===== src/rtl/motion_pkg.sv =====
// Shared types and constants for the frame motion detector:
// motion FSM state encoding, default frame resolution, counter width helper.
package motion_pkg;

   // Default frame geometry (QVGA)
   localparam int DEF_H_RES = 320;
   localparam int DEF_V_RES = 240;

   // Filtered motion state
   typedef enum logic {
      ST_IDLE   = 1'b0,
      ST_MOTION = 1'b1
   } motion_state_t;

   // Bits needed to hold any count from 0 up to and including num_pixels
   function automatic int cnt_width(input int num_pixels);
      return $clog2(num_pixels + 1);
   endfunction

endpackage


===== src/rtl/frame_motion_detector_if.sv =====
// Pixel/frame bus of the frame motion detector.
// master = pixel source and result consumer, slave = the detector.
interface frame_motion_detector_if
   import motion_pkg::*;
#(
   parameter int PIX_W      = 4,
   parameter int NUM_FRAMES = 3,
   parameter int CNT_W      = cnt_width(DEF_H_RES * DEF_V_RES)
);

   logic                             pixel_valid;
   logic                             frame_done;
   logic [NUM_FRAMES-1:0][PIX_W-1:0] sobel_pix;       // [0] = oldest frame
   logic [CNT_W-1:0]                 motion_th;
   logic [PIX_W-1:0]                 diff_pixel;
   logic                             diff_pixel_valid;
   logic [CNT_W-1:0]                 diff_pixel_cnt;
   logic [CNT_W-1:0]                 frame_diff_cnt;
   logic                             cnt_valid;
   logic                             motion_detected;

   modport master (
      output pixel_valid, frame_done, sobel_pix, motion_th,
      input  diff_pixel, diff_pixel_valid, diff_pixel_cnt,
             frame_diff_cnt, cnt_valid, motion_detected
   );

   modport slave (
      input  pixel_valid, frame_done, sobel_pix, motion_th,
      output diff_pixel, diff_pixel_valid, diff_pixel_cnt,
             frame_diff_cnt, cnt_valid, motion_detected
   );

endinterface


===== src/rtl/pixel_abs_diff.sv =====
// Compares one pixel between two adjacent frame taps: flags the pair as
// changed when the unsigned absolute difference reaches DIFF_TH.
module pixel_abs_diff #(
   parameter int PIX_W   = 4,
   parameter int DIFF_TH = 2
) (
   input  logic [PIX_W-1:0] older,
   input  logic [PIX_W-1:0] newer,
   output logic             changed
);

   // Difference is formed one bit wider than the pixel so no magnitude is lost
   localparam logic [PIX_W:0] TH = (PIX_W + 1)'(DIFF_TH);

   logic [PIX_W:0] older_ext;
   logic [PIX_W:0] newer_ext;
   logic [PIX_W:0] abs_diff;

   // Absolute difference and threshold compare
   always_comb begin
      // NOTE: every always_comb output gets a value on every path (here
      // unconditionally) so no latch is inferred.
      older_ext = {1'b0, older};
      newer_ext = {1'b0, newer};
      abs_diff  = (newer_ext >= older_ext) ? (newer_ext - older_ext)
                                           : (older_ext - newer_ext);
      changed   = (abs_diff >= TH);
   end

endmodule


===== src/rtl/frame_motion_detector.sv =====
// Frame motion detector: marks pixels that changed across every adjacent
// pair of frame taps, counts them per frame, latches the count at
// frame_done and derives a motion flag from it.
// Build option: define MOTION_HYST_EN to filter the motion flag through an
// IDLE/MOTION hysteresis FSM; otherwise the flag follows the last frame.
module frame_motion_detector
   import motion_pkg::*;
#(
   parameter int PIX_W       = 4,
   parameter int NUM_FRAMES  = 3,
   parameter int H_RES       = DEF_H_RES,
   parameter int V_RES       = DEF_V_RES,
   parameter int DIFF_TH     = 2,
   parameter int HYST_FRAMES = 3
) (
   input  logic                    clk_25MHz,
   input  logic                    reset,      // synchronous, active low
   frame_motion_detector_if.slave  bus
);

   localparam int               PIXELS  = H_RES * V_RES;
   localparam int               CNT_W   = cnt_width(PIXELS);
   localparam logic [CNT_W-1:0] CNT_MAX = CNT_W'(PIXELS);

   logic [NUM_FRAMES-2:0] pair_changed;
   logic                  pix_changed;
   logic [CNT_W-1:0]      cnt_inc;
   logic                  frame_active;

   logic [PIX_W-1:0]      diff_pixel_r;
   logic                  diff_pixel_valid_r;
   logic [CNT_W-1:0]      cnt_r;
   logic [CNT_W-1:0]      frame_diff_cnt_r;
   logic                  cnt_valid_r;
   logic                  motion_r;

   // One comparator per adjacent pair of frame taps
   for (genvar k = 0; k < NUM_FRAMES - 1; k++) begin : g_pair
      pixel_abs_diff #(
         .PIX_W   (PIX_W),
         .DIFF_TH (DIFF_TH)
      ) u_pair (
         .older   (bus.sobel_pix[k]),
         .newer   (bus.sobel_pix[k+1]),
         .changed (pair_changed[k])
      );
   end

   // A pixel counts only if every pair moved and the taps are valid
   assign pix_changed = bus.pixel_valid & (&pair_changed);

   // Saturating next count, and the activity decision for the frame that
   // closes this cycle (includes a changed pixel arriving with frame_done)
   always_comb begin
      cnt_inc = cnt_r;
      if (pix_changed && (cnt_r != CNT_MAX)) begin
         cnt_inc = cnt_r + 1'b1;
      end
      frame_active = (cnt_inc > bus.motion_th);
   end

   // Registered per-pixel difference output, one cycle behind the taps
   always_ff @(posedge clk_25MHz) begin
      // NOTE: state is updated with non-blocking assignments so every
      // register samples the values from before the edge.
      if (!reset) begin
         diff_pixel_r       <= '0;
         diff_pixel_valid_r <= 1'b0;
      end else begin
         diff_pixel_valid_r <= bus.pixel_valid;
         diff_pixel_r       <= pix_changed ? '1 : '0;
      end
   end

   // Live changed-pixel count, latched and cleared at every frame_done;
   // a frame_done on the cycle after another closes an empty frame
   always_ff @(posedge clk_25MHz) begin
      if (!reset) begin
         cnt_r            <= '0;
         frame_diff_cnt_r <= '0;
         cnt_valid_r      <= 1'b0;
      end else begin
         cnt_valid_r <= bus.frame_done;
         if (bus.frame_done) begin
            frame_diff_cnt_r <= cnt_inc;
            cnt_r            <= '0;
         end else begin
            cnt_r <= cnt_inc;
         end
      end
   end

`ifdef MOTION_HYST_EN
   localparam int               RUN_W    = $clog2(HYST_FRAMES + 1);
   localparam logic [RUN_W-1:0] RUN_LAST = RUN_W'(HYST_FRAMES - 1);

   motion_state_t    state_r;
   logic [RUN_W-1:0] run_r;

   // Hysteresis FSM: switch state after HYST_FRAMES consecutive frames
   // that disagree with it; any agreeing frame restarts the run
   always_ff @(posedge clk_25MHz) begin
      if (!reset) begin
         state_r  <= ST_IDLE;
         run_r    <= '0;
         motion_r <= 1'b0;
      end else if (bus.frame_done) begin
         unique case (state_r)
            ST_IDLE: begin
               if (!frame_active) begin
                  run_r <= '0;
               end else if (run_r == RUN_LAST) begin
                  state_r  <= ST_MOTION;
                  run_r    <= '0;
                  motion_r <= 1'b1;
               end else begin
                  run_r <= run_r + 1'b1;
               end
            end
            ST_MOTION: begin
               if (frame_active) begin
                  run_r <= '0;
               end else if (run_r == RUN_LAST) begin
                  state_r  <= ST_IDLE;
                  run_r    <= '0;
                  motion_r <= 1'b0;
               end else begin
                  run_r <= run_r + 1'b1;
               end
            end
            default: begin
               state_r  <= ST_IDLE;
               run_r    <= '0;
               motion_r <= 1'b0;
            end
         endcase
      end
   end
`else
   // Unfiltered flag: activity of the most recently latched frame
   always_ff @(posedge clk_25MHz) begin
      if (!reset) begin
         motion_r <= 1'b0;
      end else if (bus.frame_done) begin
         motion_r <= frame_active;
      end
   end
`endif

   assign bus.diff_pixel       = diff_pixel_r;
   assign bus.diff_pixel_valid = diff_pixel_valid_r;
   assign bus.diff_pixel_cnt   = cnt_r;
   assign bus.frame_diff_cnt   = frame_diff_cnt_r;
   assign bus.cnt_valid        = cnt_valid_r;
   assign bus.motion_detected  = motion_r;

endmodule


===== src/flat_wrapper.sv =====
// flat-port wrapper written by rule: the top's interface ports become plain ports
module frame_motion_detector_flat import motion_pkg::*;
#(
   parameter int PIX_W       = 4,
   parameter int NUM_FRAMES  = 3,
   parameter int H_RES       = DEF_H_RES,
   parameter int V_RES       = DEF_V_RES,
   parameter int DIFF_TH     = 2,
   parameter int HYST_FRAMES = 3
)
  (clk_25MHz, reset, bus_pixel_valid, bus_frame_done, bus_sobel_pix, bus_motion_th, bus_diff_pixel, bus_diff_pixel_valid, bus_diff_pixel_cnt, bus_frame_diff_cnt, bus_cnt_valid, bus_motion_detected);
  frame_motion_detector_if #(.PIX_W(PIX_W), .NUM_FRAMES(NUM_FRAMES)) bus_i ();
  input  logic clk_25MHz;
  input  logic reset;
  input wire logic [$bits(bus_i.pixel_valid)-1:0] bus_pixel_valid;
  input wire logic [$bits(bus_i.frame_done)-1:0] bus_frame_done;
  input wire logic [$bits(bus_i.sobel_pix)-1:0] bus_sobel_pix;
  input wire logic [$bits(bus_i.motion_th)-1:0] bus_motion_th;
  output wire logic [$bits(bus_i.diff_pixel)-1:0] bus_diff_pixel;
  output wire logic [$bits(bus_i.diff_pixel_valid)-1:0] bus_diff_pixel_valid;
  output wire logic [$bits(bus_i.diff_pixel_cnt)-1:0] bus_diff_pixel_cnt;
  output wire logic [$bits(bus_i.frame_diff_cnt)-1:0] bus_frame_diff_cnt;
  output wire logic [$bits(bus_i.cnt_valid)-1:0] bus_cnt_valid;
  output wire logic [$bits(bus_i.motion_detected)-1:0] bus_motion_detected;
  assign bus_i.pixel_valid = bus_pixel_valid;
  assign bus_i.frame_done = bus_frame_done;
  assign bus_i.sobel_pix = bus_sobel_pix;
  assign bus_i.motion_th = bus_motion_th;
  assign bus_diff_pixel = bus_i.diff_pixel;
  assign bus_diff_pixel_valid = bus_i.diff_pixel_valid;
  assign bus_diff_pixel_cnt = bus_i.diff_pixel_cnt;
  assign bus_frame_diff_cnt = bus_i.frame_diff_cnt;
  assign bus_cnt_valid = bus_i.cnt_valid;
  assign bus_motion_detected = bus_i.motion_detected;
  frame_motion_detector #(.PIX_W(PIX_W), .NUM_FRAMES(NUM_FRAMES), .H_RES(H_RES), .V_RES(V_RES), .DIFF_TH(DIFF_TH), .HYST_FRAMES(HYST_FRAMES)) u_core (.clk_25MHz(clk_25MHz), .reset(reset), .bus(bus_i));
endmodule

===== config.mk =====
export PLATFORM = asap7
export DESIGN_NAME = frame_motion_detector_flat
export DESIGN_NICKNAME = d
export VERILOG_FILES = /design/src/rtl/motion_pkg.sv /design/src/rtl/frame_motion_detector_if.sv /design/src/rtl/pixel_abs_diff.sv /design/src/rtl/frame_motion_detector.sv /design/src/flat_wrapper.sv
export SDC_FILE = /design/constraint.sdc
export NUM_CORES = 1
export LEC_CHECK = 0
export ABC_AREA = 0
export ABC_CLOCK_PERIOD_IN_PS = 670
export BUFFER_PORTS_ARGS = -buffer_cell BUFx4_ASAP7_75t_R
export CAP_MARGIN = 40
export CORE_MARGIN = 3
export CORE_UTILIZATION = 50
export CORNER = BC
export DETAILED_ROUTE_END_ITERATION = 12
export GPL_TIMING_DRIVEN = 0
export PLACE_DENSITY = 0.76
export SLEW_MARGIN = 20
export SYNTH_ARGS = -nofsm -noshare
export SYNTH_HDL_FRONTEND = slang
export SYNTH_SLANG_ARGS = --single-unit

===== constraint.sdc =====
# times in ps, capacitances in fF
create_clock -name clk_25MHz -period 670 [get_ports clk_25MHz]
set_clock_uncertainty 15 [all_clocks]
set_input_delay 33.5 -clock clk_25MHz [delete_from_list [all_inputs] [get_ports clk_25MHz]]
set_output_delay 33.5 -clock clk_25MHz [all_outputs]
set_load 1 [all_outputs]

# ---- After elaboration in Yosys (flattened, before gate mapping)
# Cells that the tools add are included.
# Widths: inputs -> output; s select.
dict set report classes {
  mux 4
  n_reduce_logical 3
  magnitude_cmp 5
  bitwise 2
  add_sub_neg 5
  n_eq_ne 1
}
# cell n
set op_table {}
lappend op_table {{$sub 4x4->5} 4}
lappend op_table {{$add 17x1->17 const B} 1}
lappend op_table {{$gt 17x17->1} 1}
lappend op_table {{$mux 17} 1}
lappend op_table {{$ne 17x17->1 const B} 1}
lappend op_table {{$ge 5x2->1 const B} 2}
lappend op_table {{$mux 5} 2}
lappend op_table {{$ge 4x4->1} 2}
lappend op_table {{$mux 4} 1}
lappend op_table {{$reduce_and 2->1} 1}
lappend op_table {{$reduce_or 2->1} 1}
lappend op_table {{$and 1x1->1} 1}
lappend op_table {{$logic_and 1x1->1} 1}
lappend op_table {{$not 1->1} 1}
dict set report totals {
  regBits 41
  output_inout_bits 41
}

# ---- Logic depth before layout (Yosys ltp)
# Gate-level depths: netlist (run 1).
dict set report depth {
  depth_word 8
  mapped_depth 14
  ltp_nobuf 12
}

# ---- Modules after synthesis
# From an unflattened synthesis (run 1), not the netlist that was laid out.
dict set report unflattened {
  hier_cells 318
  area_unflattened_um2 39.002
}
# module cells_each n_inst area_per_inst_um2
set modules_own_cells {}
lappend modules_own_cells {frame_motion_detector 268 1 33.403}
lappend modules_own_cells {pixel_abs_diff 25 2 2.799}

# ---- Worst setup path after synthesis (run 1)
# OpenSTA, ideal clock, no wires.
dict set report synth_path {
  path_type {register to register}
  startpoint {reg u_core.cnt_r[3], in the netlist u_core.bus.diff_pixel_cnt[3]}
  endpoint {reg u_core.motion_r, in the netlist u_core.bus.motion_detected}
  arrival_ps 296.9
  setup_time_ps 15.3
  stages_incl_launch_ff 12
  slack_ps 342.8
  n_path_buf 1
  cell_sequence {DFFHQNx1 BUFx3 OR3x2 OR3x1 OR2x2 OR4x1 XNOR2x2 XNOR2x2 AND5x2 AND5x2 AO221x1 AO32x2}
}
dict set report synth_via {
  elab_chain_len 4
  word_cells_on_any_way 5
  cone_classes {add/sub (1); order compare (1); eq/ne (1); mux (1); reduce/logical (1)}
}
# element line
set synth_rtl {}
lappend synth_rtl {{start, declared} frame_motion_detector.sv:32} ;# logic [CNT_W-1:0] cnt_r;
lappend synth_rtl {{start signal, assigned} frame_motion_detector.sv:88} ;# cnt_r <= cnt_inc;
lappend synth_rtl {{branches (longest 2 deep; another with $add 17x1->17)} n/a}
lappend synth_rtl {{$mux 17 (*)} frame_motion_detector.sv:56} ;# if (pix_changed && (cnt_r != CNT_MAX)) begin
lappend synth_rtl {{$gt 17x17->1 (*)} frame_motion_detector.sv:59} ;# frame_active = (cnt_inc > bus.motion_th);
lappend synth_rtl {{end signal, assigned} frame_motion_detector.sv:145} ;# motion_r <= frame_active;
lappend synth_rtl {{end, declared} frame_motion_detector.sv:35} ;# logic motion_r;
# Every way passes the cells marked *.
# A chain may end at the register's enable or synchronous reset.

# ---- Worst setup path after layout (run 1)
dict set report layout_path {
  startpoint {reg u_core.cnt_r[4], in the netlist u_core.bus.diff_pixel_cnt[4]}
  endpoint {reg u_core.motion_r, in the netlist u_core.bus.motion_detected}
}
# The elaborated chain is that of the path after synthesis.

==> impl_metrics.json, run 1 <==
{
  "fmaxAchievable_ghz": 2.901,
  "grt.overflow.total": 0,
  "fill_cells": 430,
  "period_needed_ps": 344.7,
  "grt_max_degree": 13,
  "worstPathArrival_ps": 362,
  "nets": 420,
  "ys_warn_count": 1,
  "grt_pass1_wl_mm": 1.487,
  "top_layer_used": "M5",
  "numCtsBuffers": 5,
  "path_clk_slew_ps": 28,
  "routabilityCongestion": 0.5536,
  "io_pins": 74,
  "num_vias": 2943,
  "grt_pass1_vias": 2897,
  "yosys.area.top_type": "DFFHQNx1",
  "drc": 0,
  "rows": 31,
  "fin_ws_ps": 325.3,
  "hold_viol_final": 0,
  "synth_ff_type": "DFFHQNx1",
  "core_um2": 72.32,
  "ys_types": 47,
  "start_util_pct": 52.46,
  "postCtsSetupBuffers": 0,
  "cts_tree": "built",
  "synthTopCellsByArea": "DFFHQNx1 (29%), INVx1 (6.9%), XNOR2x2 (6.8%)",
  "outcome": "completed",
  "drive_above_1_share_pct": 44.33,
  "cts_resized": 0,
  "yosysSeqAreaShare_pct": 29.21,
  "crit_path_end_kind": "flop",
  "max_cap_violations": 0,
  "ff_latch_area_um2": 11.08,
  "fin_total_pwr_mw": 0.1834,
  "synth_comb_area_leader": "simple AND/OR/NAND/NOR gates",
  "dieArea_um2": 216.4,
  "final_core_util_pct": 66.77,
  "period_share_pct": 51.45,
  "setup_viol": 0,
  "dp_slack_ps": 313.0,
  "worst_slew_pin_slew_ps": 66.64,
  "syn_nets": 338,
  "clock_path_buffers": 2,
  "max_slew_margin_pct": 79.17,
  "wl_m2_um": 338,
  "synth_most_common_cell": "INVx1",
  "detailroute.wirelength.m3_um": 389,
  "hp-start": "bus_frame_done",
  "synth_area_per_cell_um2": 0.1244,
  "fin_tns_setup_ps": 0,
  "grt_util_all_layers_pct": 5.439,
  "synthSimpleGateAreaFrac_pct": 30.05,
  "chipHeight_um": 14.71,
  "synthesis.area_um2": 37.94,
  "synthTopCellsByCount": "INVx1 (60), DFFHQNx1 (38), AND2x2 (16), XNOR2x2 (16), NAND2x1 (15)",
  "wl_m4_um": 134,
  "start_kind": "flop",
  "synth-xor-area-share_pct": 11.72,
  "clock-sinks": 38,
  "syn_to_final_growth_pct": 27.29,
  "pwr_density_cell_nw_per_um2": 3799,
  "io_buffers": 73,
  "hpwl_um": 816.3,
  "netlist.area_leader.share_pct": 29.21,
  "synthArstFlopShare_pct": 0,
  "critPathRequiredTime_ps": 687,
  "cp-startpoint": "u_core.bus.diff_pixel_cnt[4]",
  "r2r_start": "u_core.bus.diff_pixel_cnt[4]",
  "hold_buffers": 2,
  "synth_seq_cells": 38,
  "detail_route.iter0.violations": 88,
  "wirelength_um": 951,
  "htree_levels": 2,
  "crit_path_max_fanout": 6,
  "synth_compound_area_share_pct": 17.95,
  "wl_per_cell_um": 2.113,
  "slew_violations": 0,
  "die_w_um": 14.71,
  "holdCritPathClass": "input pin to flop",
  "diodes": 0,
  "dr.pass1.iters": 4,
  "path_class": "flop to flop",
  "ant_nets": 0,
  "clockRootBuffer": "BUFx2",
  "multiInputGateArea_um2": 23.05,
  "synth_fa_ha_area_share_pct": 1.038,
  "syn_inst": 305,
  "via_per_inst": 6.540,
  "rsz0062_at_grt": "false",
  "power_leakage_nw": 32.76,
  "ir_drop_mv": 0.9590,
  "clock_latency_ps": 40
}
## critical path, cell delays in order (launching register included)
cell and delay [ps]:
DFFHQNx1 52, OR3x2 36, OR3x1 33, OR2x2 24
OR4x1 26, XNOR2x2 26, XNOR2x2 23, AND5x2 29
AND5x2 26, AO221x1 22, AO32x2 21
## flip-flops by register name (all words and copies together) (netlist names)
register / flops
u_core.bus.diff_pixel: 1
u_core.bus.cnt_valid: 1
u_core.bus.motion_detected: 1
u_core.bus.diff_pixel_cnt: 17
u_core.bus.diff_pixel_valid: 1
u_core.bus.frame_diff_cnt: 17
## worst paths after layout
check,slack [ps],cells past startpoint,to
setup / recovery,325,10,u_core.bus.motion_detected
hold / removal,8,4,u_core.bus.frame_diff_cnt[3]
setup reg to reg,325,10,u_core.bus.motion_detected
hold reg to reg,21,1,u_core.bus.frame_diff_cnt[16]
## cell families after synthesis
family | Yosys count
XOR/XNOR | 27
AND/OR/NAND/NOR | 110
AO/OA/AOI/OAI | 54
buffers and inverters | 73
adder cells (fa/ha/maj) | 3
flip-flops | 38
## power breakdown
group	total (mW)	leakage, nW	internal [mW]	switching, mW
logic	0.0342	25.7	0.0184	0.0158
registers	0.0862	6.25	0.0859	0.000302
clock network	0.0631	0.766	0.0326	0.0304
total	0.183	32.8	0.137	0.0465
## per-stage QoR
stage	hold WS [ps]	cell area [um^2]	instances
finish	7.864	48.29	450
global placement	20.28	47.20	440
floorplan	19.44	37.94	305
global route	6.069	48.29	450
CTS	6.806	48.29	450
detailed placement	20.47	47.20	440
## area by class of cell
cell class              count  share of cell area [%]
well taps                  62                   3.744
plain buffers              11                   2.144
inverters                  62                   5.737
repair buffers             75                   15.73
flip-flops and latches     38                   22.95
clock buffers               7                   1.812
clock inverters             1                  0.1510
multi-input cells         194                   47.74
## cells in the final DEF, fill, tap and decap left out, types with 7 or more instances in the layout
cell	n
AND3x1	9
AND2x2	16
INVx1	60
XNOR2x2	16
NAND2x1	15
OR2x2	10
AO22x1	9
OR3x1	10
OR4x1	9
NOR2x1	13
BUFx2	15
OR5x1	7
DFFHQNx1	38
BUFx4	73
AO21x1	9
## metal layers
metal | GRT usage (%) | up-vias
M7 | 0 | -
M3 | 9.584 | 174
M5 | 3.130 | 0
M2 | 10.80 | 1532
M4 | 3.357 | 49
M1 | - | 1188
M6 | 0 | 0
(Power assumes the default switching activity.)
==> inputs of run 2 (changes only) <==
--- a/config.mk
+++ b/config.mk
@@ -6,15 +6,15 @@
 export NUM_CORES = 1
 export LEC_CHECK = 0
 export ABC_AREA = 0
-export ABC_CLOCK_PERIOD_IN_PS = 670
+export ABC_CLOCK_PERIOD_IN_PS = 310
 export BUFFER_PORTS_ARGS = -buffer_cell BUFx4_ASAP7_75t_R
 export CAP_MARGIN = 40
 export CORE_MARGIN = 3
-export CORE_UTILIZATION = 50
+export CORE_UTILIZATION = 49
 export CORNER = BC
 export DETAILED_ROUTE_END_ITERATION = 12
 export GPL_TIMING_DRIVEN = 0
-export PLACE_DENSITY = 0.76
+export PLACE_DENSITY = 0.78
 export SLEW_MARGIN = 20
 export SYNTH_ARGS = -nofsm -noshare
 export SYNTH_HDL_FRONTEND = slang
==> constraint.sdc (replaced) <==
# times in ps, capacitances in fF
create_clock -name clk_25MHz -period 310 [get_ports clk_25MHz]
set_clock_uncertainty 15 [all_clocks]
set_input_delay 15.5 -clock clk_25MHz [delete_from_list [all_inputs] [get_ports clk_25MHz]]
set_output_delay 15.5 -clock clk_25MHz [all_outputs]
set_load 1 [all_outputs]
==> impl_metrics.json, run 2 (synthesis gave the netlist of run 1 again) <==
{
  "cp_cell_sequence": "BUFx3, OR3x2, OR3x2, OR2x2, OR4x1, XNOR2x2, XNOR2x2, AND5x2, AND5x2, AO221x1, AO32x2",
  "crit_path_end_kind": "flop",
  "nets": 440,
  "ir_drop_mv": 2.497,
  "max_cap_violations": 0,
  "core_um2": 73.22,
  "period_needed_ps": 311.3,
  "chipHeight_um": 14.80,
  "io_buffers": 73,
  "cts_tree": "built",
  "violations": "negative setup slack",
  "drive_above_1_share_pct": 49.26,
  "final_core_util_pct": 68.38,
  "syn_to_final_growth_pct": 31.98,
  "start_kind": "flop",
  "path_clk_slew_ps": 25,
  "holdWs_ps": 3.645,
  "diodes": 0,
  "outcome": "complete, but fails checks",
  "dpl_cell_area_um2": 47.21,
  "clock_latency_ps": 38,
  "path_class": "flop to flop",
  "power_leakage_nw": 35.44,
  "max_slew_margin_pct": 79.62,
  "grt_max_degree": 12,
  "pwr_density_cell_nw_per_um2": 7535,
  "num_vias": 3017,
  "critPathRequiredTime_ps": 326,
  "fin_tns_setup_ps": -1.291,
  "fin_total_pwr_mw": 0.3773,
  "grt_pass1_wl_mm": 1.470,
  "rsz0062_at_grt": "true",
  "cp_num_buf_inv": 1,
  "clock-sinks": 38,
  "clockRootBuffer": "BUFx2",
  "critPathSlowestCell": "DFFHQNx1",
  "setup_viol": 1,
  "grt_util_all_layers_pct": 5.299,
  "rows": 31,
  "dieArea_um2": 219.0,
  "crit_family": "simple AND/OR/NAND/NOR gates",
  "ant_nets": 0,
  "slowest_delay_ps": 37,
  "fmaxAchievable_ghz": 3.212,
  "hpwl_um": 807.8,
  "period_share_pct": 100.4,
  "fin_ws_ps": -1.291,
  "fin_area_um2": 50.07,
  "hold_viol_final": 0,
  "dr.pass1.iters": 2,
  "grt.overflow.total": 0,
  "wl_per_cell_um": 2.060,
  "detail_route.iter0.violations": 54,
  "rrSetupSlack_ps": -1,
  "crit_path_max_fanout": 3,
  "drc": 0,
  "final_common_cell": "BUFx4",
  "numCtsBuffers": 5,
  "start_util_pct": 51.81,
  "worst_slew_pin_slew_ps": 65.21,
  "worstPathArrival_ps": 327,
  "wirelength_um": 968,
  "holdCritPathClass": "input pin to flop",
  "most-common-layout-cells": "BUFx4 (73), INVx1 (56), DFFHQNx1 (35)",
  "clock_path_buffers": 2,
  "via_per_inst": 6.419,
  "slew_violations": 0,
  "io_pins": 74,
  "htree_levels": 2,
  "die_w_um": 14.80,
  "grt_pass1_vias": 2886,
  "routabilityCongestion": 0.5517
}
[run 2: timing repair]
| item | 4_1_cts | 5_1_grt |
|---|---|---|
| pin swaps | 9 | 1 |
| endpoints found under the setup margin | 1 | 1 |
| hold buffers | 5 | 0 |
| setup buffers | 15 | 2 |
| endpoints found under the hold margin | 6 | 0 |
| gates resized for setup | 4 | 5 |
| gates cloned | 0 | 0 |
[run 2: worst min-delay path: stages]
cell    delay [ps]
BUFx2           10
BUFx4           18
AND2x2          14
BUFx2           12
[run 2: final timing paths]
| kind | from | to | cells after the start |
|---|---|---|---|
| max reg2reg | u_core.bus.diff_pixel_cnt[3] | u_core.bus.motion_detected | 11 |
| min | bus_pixel_valid | u_core.bus.diff_pixel_valid | 4 |
| max | u_core.bus.diff_pixel_cnt[3] | u_core.bus.motion_detected | 11 |
| min reg2reg | u_core.bus.frame_diff_cnt[12] | u_core.bus.frame_diff_cnt[12] | 1 |
[run 2: per-layer routing]
layer	GRT usage (%)	wire (um)
M5	2.712	82
M6	0	0
M2	10.07	326
M4	3.455	142
M3	9.825	417
M7	0	0
[run 2: final cells by class]
| class | count | area [um^2] |
|---|---|---|
| multi-input cells | 194 | 23.18 |
| fillers | 408 | 23.15 |
| flip-flops and latches | 38 | 11.12 |
| repair buffers | 95 | 9.302 |
| inverters | 62 | 2.829 |
| well taps | 62 | 1.808 |
| plain buffers | 11 | 1.035 |
| clock buffers | 8 | 0.7873 |
[run 2: through the flow]
stage | setup slack (ps) | cells
floorplan | -11.98 | 305
global placement | -29.61 | 440
detailed placement | -30.58 | 440
CTS | -1.506 | 468
global route | -8.138 | 470
finish | -1.291 | 470
[run 2: power breakdown]
part	leakage [nW]	internal [mW]	switching, mW
logic	28.5	0.0408	0.0345
registers	6.39	0.185	0.000676
clock network	0.576	0.0553	0.0604
total	35.4	0.282	0.0956
==> inputs of run 3 (changes only) <==
--- a/config.mk
+++ b/config.mk
@@ -10,12 +10,14 @@
 export BUFFER_PORTS_ARGS = -buffer_cell BUFx4_ASAP7_75t_R
 export CAP_MARGIN = 40
 export CORE_MARGIN = 3
-export CORE_UTILIZATION = 49
+export CORE_UTILIZATION = 50
 export CORNER = BC
 export DETAILED_ROUTE_END_ITERATION = 12
 export GPL_TIMING_DRIVEN = 0
-export PLACE_DENSITY = 0.78
+export PLACE_DENSITY = 0.79
 export SLEW_MARGIN = 20
 export SYNTH_ARGS = -nofsm -noshare
 export SYNTH_HDL_FRONTEND = slang
+export SYNTH_HIERARCHICAL = 1
+export SYNTH_MINIMUM_KEEP_SIZE = 0
 export SYNTH_SLANG_ARGS = --single-unit
==> impl_metrics.json, run 3 <==
{
  "synth_seq_cells": 38,
  "clockRootBuffer": "BUFx2",
  "fmaxAchievable_ghz": 2.922,
  "pwr_density_cell_nw_per_um2": 8789,
  "grt_pass1_vias": 2873,
  "detailroute.wirelength.m3_um": 461,
  "r2r_start": "u_core/bus.diff_pixel_cnt[0]",
  "ys_warn_count": 35,
  "syn_to_final_growth_pct": 34.73,
  "hold_viol_final": 0,
  "dieArea_um2": 220.0,
  "hp-start": "bus_pixel_valid",
  "yosysSeqAreaShare_pct": 28.41,
  "holdCritPathClass": "input pin to flop",
  "io_pins": 74,
  "grt.overflow.total": 0,
  "nets": 456,
  "period_needed_ps": 342.2,
  "crit_path_max_fanout": 5,
  "synthTopCellsByArea": "DFFHQNx1 (28%), XNOR2x2 (7.4%), INVx1 (6.7%)",
  "detail_route.iter0.violations": 64,
  "critPathSlowestCell": "AO221x2",
  "diodes": 0,
  "grt_max_degree": 13,
  "start_kind": "input pin",
  "synth_area_per_cell_um2": 0.1226,
  "ant_nets": 0,
  "path_class": "input pin to flop",
  "max_slew_margin_pct": 84.23,
  "rows": 31,
  "synth_fa_ha_area_share_pct": 5.794,
  "rsz0062_at_grt": "true",
  "grt_pass1_wl_mm": 1.483,
  "slew_violations": 0,
  "ys_types": 36,
  "chipHeight_um": 14.83,
  "io_buffers": 73,
  "fin_ws_ps": -32.24,
  "worstPathArrival_ps": 358,
  "fin_total_pwr_mw": 0.4618,
  "crit_path_end_kind": "flop",
  "clock_latency_ps": 40,
  "numCtsBuffers": 5,
  "violations": "negative setup slack",
  "via_per_inst": 6.571,
  "dr.pass1.iters": 4,
  "num_vias": 3167,
  "synth_compound_area_share_pct": 17.79,
  "ir_drop_mv": 3.905,
  "clock-sinks": 38,
  "wirelength_um": 983,
  "hpwl_um": 795.2,
  "start_util_pct": 52.94,
  "cp_cell_sequence": "BUFx12f, INVx8, NAND2x2, INVx2, FAx1, MAJx2, MAJx2, OR3x1, AO221x2, NAND3x2, BUFx6f, OR4x1, XOR2x2, AO21x1, AO21x1, AND5x2, AND5x2, OR4x1, AO32x1",
  "final_common_cell": "BUFx4",
  "slowest_delay_ps": 29,
  "wl_m2_um": 327,
  "synth_ff_type": "DFFHQNx1",
  "clock_path_buffers": 2,
  "die_w_um": 14.83,
  "routabilityCongestion": 0.5424,
  "wl_m4_um": 124,
  "cp_num_buf_inv": 4,
  "grt_util_all_layers_pct": 5.169,
  "core_um2": 73.67,
  "cts_tree": "built",
  "path_clk_slew_ps": 26,
  "htree_levels": 2,
  "dp_slack_ps": -102.1,
  "crit_family": "simple AND/OR/NAND/NOR gates",
  "synthSimpleGateAreaFrac_pct": 26.17,
  "power_leakage_nw": 36.53,
  "netlist.area_leader.share_pct": 28.41,
  "drive_above_1_share_pct": 48.33,
  "syn_inst": 318,
  "max_cap_violations": 0,
  "drc": 0,
  "synthesis.area_um2": 39.00,
  "synthArstFlopShare_pct": 0,
  "synth-xor-area-share_pct": 11.66,
  "most-common-layout-cells": "BUFx4 (69), INVx1 (54), DFFHQNx1 (38)",
  "synth_comb_area_leader": "simple AND/OR/NAND/NOR gates",
  "worst_slew_pin_slew_ps": 50.47,
  "wl_per_cell_um": 2.039,
  "cp-startpoint": "bus_sobel_pix[4]",
  "final_core_util_pct": 71.32,
  "critPathRequiredTime_ps": 326,
  "syn_nets": 355,
  "period_share_pct": 110.4,
  "yosys.area.top_type": "DFFHQNx1",
  "setup_viol": 1,
  "outcome": "complete, but fails checks",
  "synth_most_common_cell": "INVx1",
  "synthTopCellsByCount": "INVx1 (60), DFFHQNx1 (38), XNOR2x2 (18)"
}
[run 3: area by class of cell]
class | instances | area, um^2
plain buffers | 15 | 1.254
clock buffers | 8 | 1.152
fillers | 391 | 21.13
inverters | 62 | 3.266
multi-input cells | 203 | 24.55
flip-flops and latches | 38 | 11.08
well taps | 62 | 1.808
repair buffers | 94 | 9.433
[run 3: repair_timing]
action | CTS | global route
gates resized for setup | 10 | 5
endpoints found under the setup margin | 1 | 1
gates cloned | 1 | 0
setup buffers | 6 | 4
hold buffers | 10 | 0
pin swaps | 20 | 14
hold endpoints to repair | 8 | 0
[run 3: kinds of logic after synthesis]
family | after synthesis
buf+inv | 77
simple gates | 104
xor+xnor | 28
fa+ha+maj | 15
flops | 38
compound gates | 56
[run 3: layer usage]
metal | track usage, % | part of all wire (%) | vias up
M1 | - | - | 1261
M2 | 10.01 | 33 | 1659
M3 | 10.02 | 47 | 199
M4 | 2.638 | 13 | 48
M5 | 2.572 | 7.1 | 0
M6 | 0 | 0 | 0
M7 | 0 | 0 | -
[run 3: final timing paths]
check / endpoint / slack [ps] / cells past startpoint
hold reg to reg: u_core/bus.frame_diff_cnt[4] / 21 / 1
hold / removal: u_core/bus.diff_pixel_valid / 6 / 4
setup reg to reg: u_core/bus.motion_detected / -23 / 10
setup / recovery: u_core/bus.motion_detected / -32 / 19
[run 3: power by group]
part           internal (mW)  switching [mW]
logic                 0.0612          0.0528
registers              0.186         0.00187
clock network         0.0941          0.0653
total                  0.342           0.120
[run 3: per-stage QoR]
| step | std cells | cell area [um^2] | hold slack, ps | TNS, ps |
|---|---|---|---|---|
| final | 482 | 52.55 | 6.205 | -32.24 |
| after global routing | 482 | 52.55 | 5.960 | -39.11 |
| after CTS | 478 | 51.80 | 4.413 | -38.27 |
| after detailed placement | 453 | 48.83 | 20.35 | -184.8 |
| after global placement | 453 | 48.83 | 20.31 | -173.3 |
| after floorplan | 318 | 39.57 | 2.653 | -54.07 |
[run 3: worst min-delay path: cells and delay by family]
family / cells / cell delay, ps
buffers and inverters: 3 / 44
AND/OR/NAND/NOR: 1 / 14
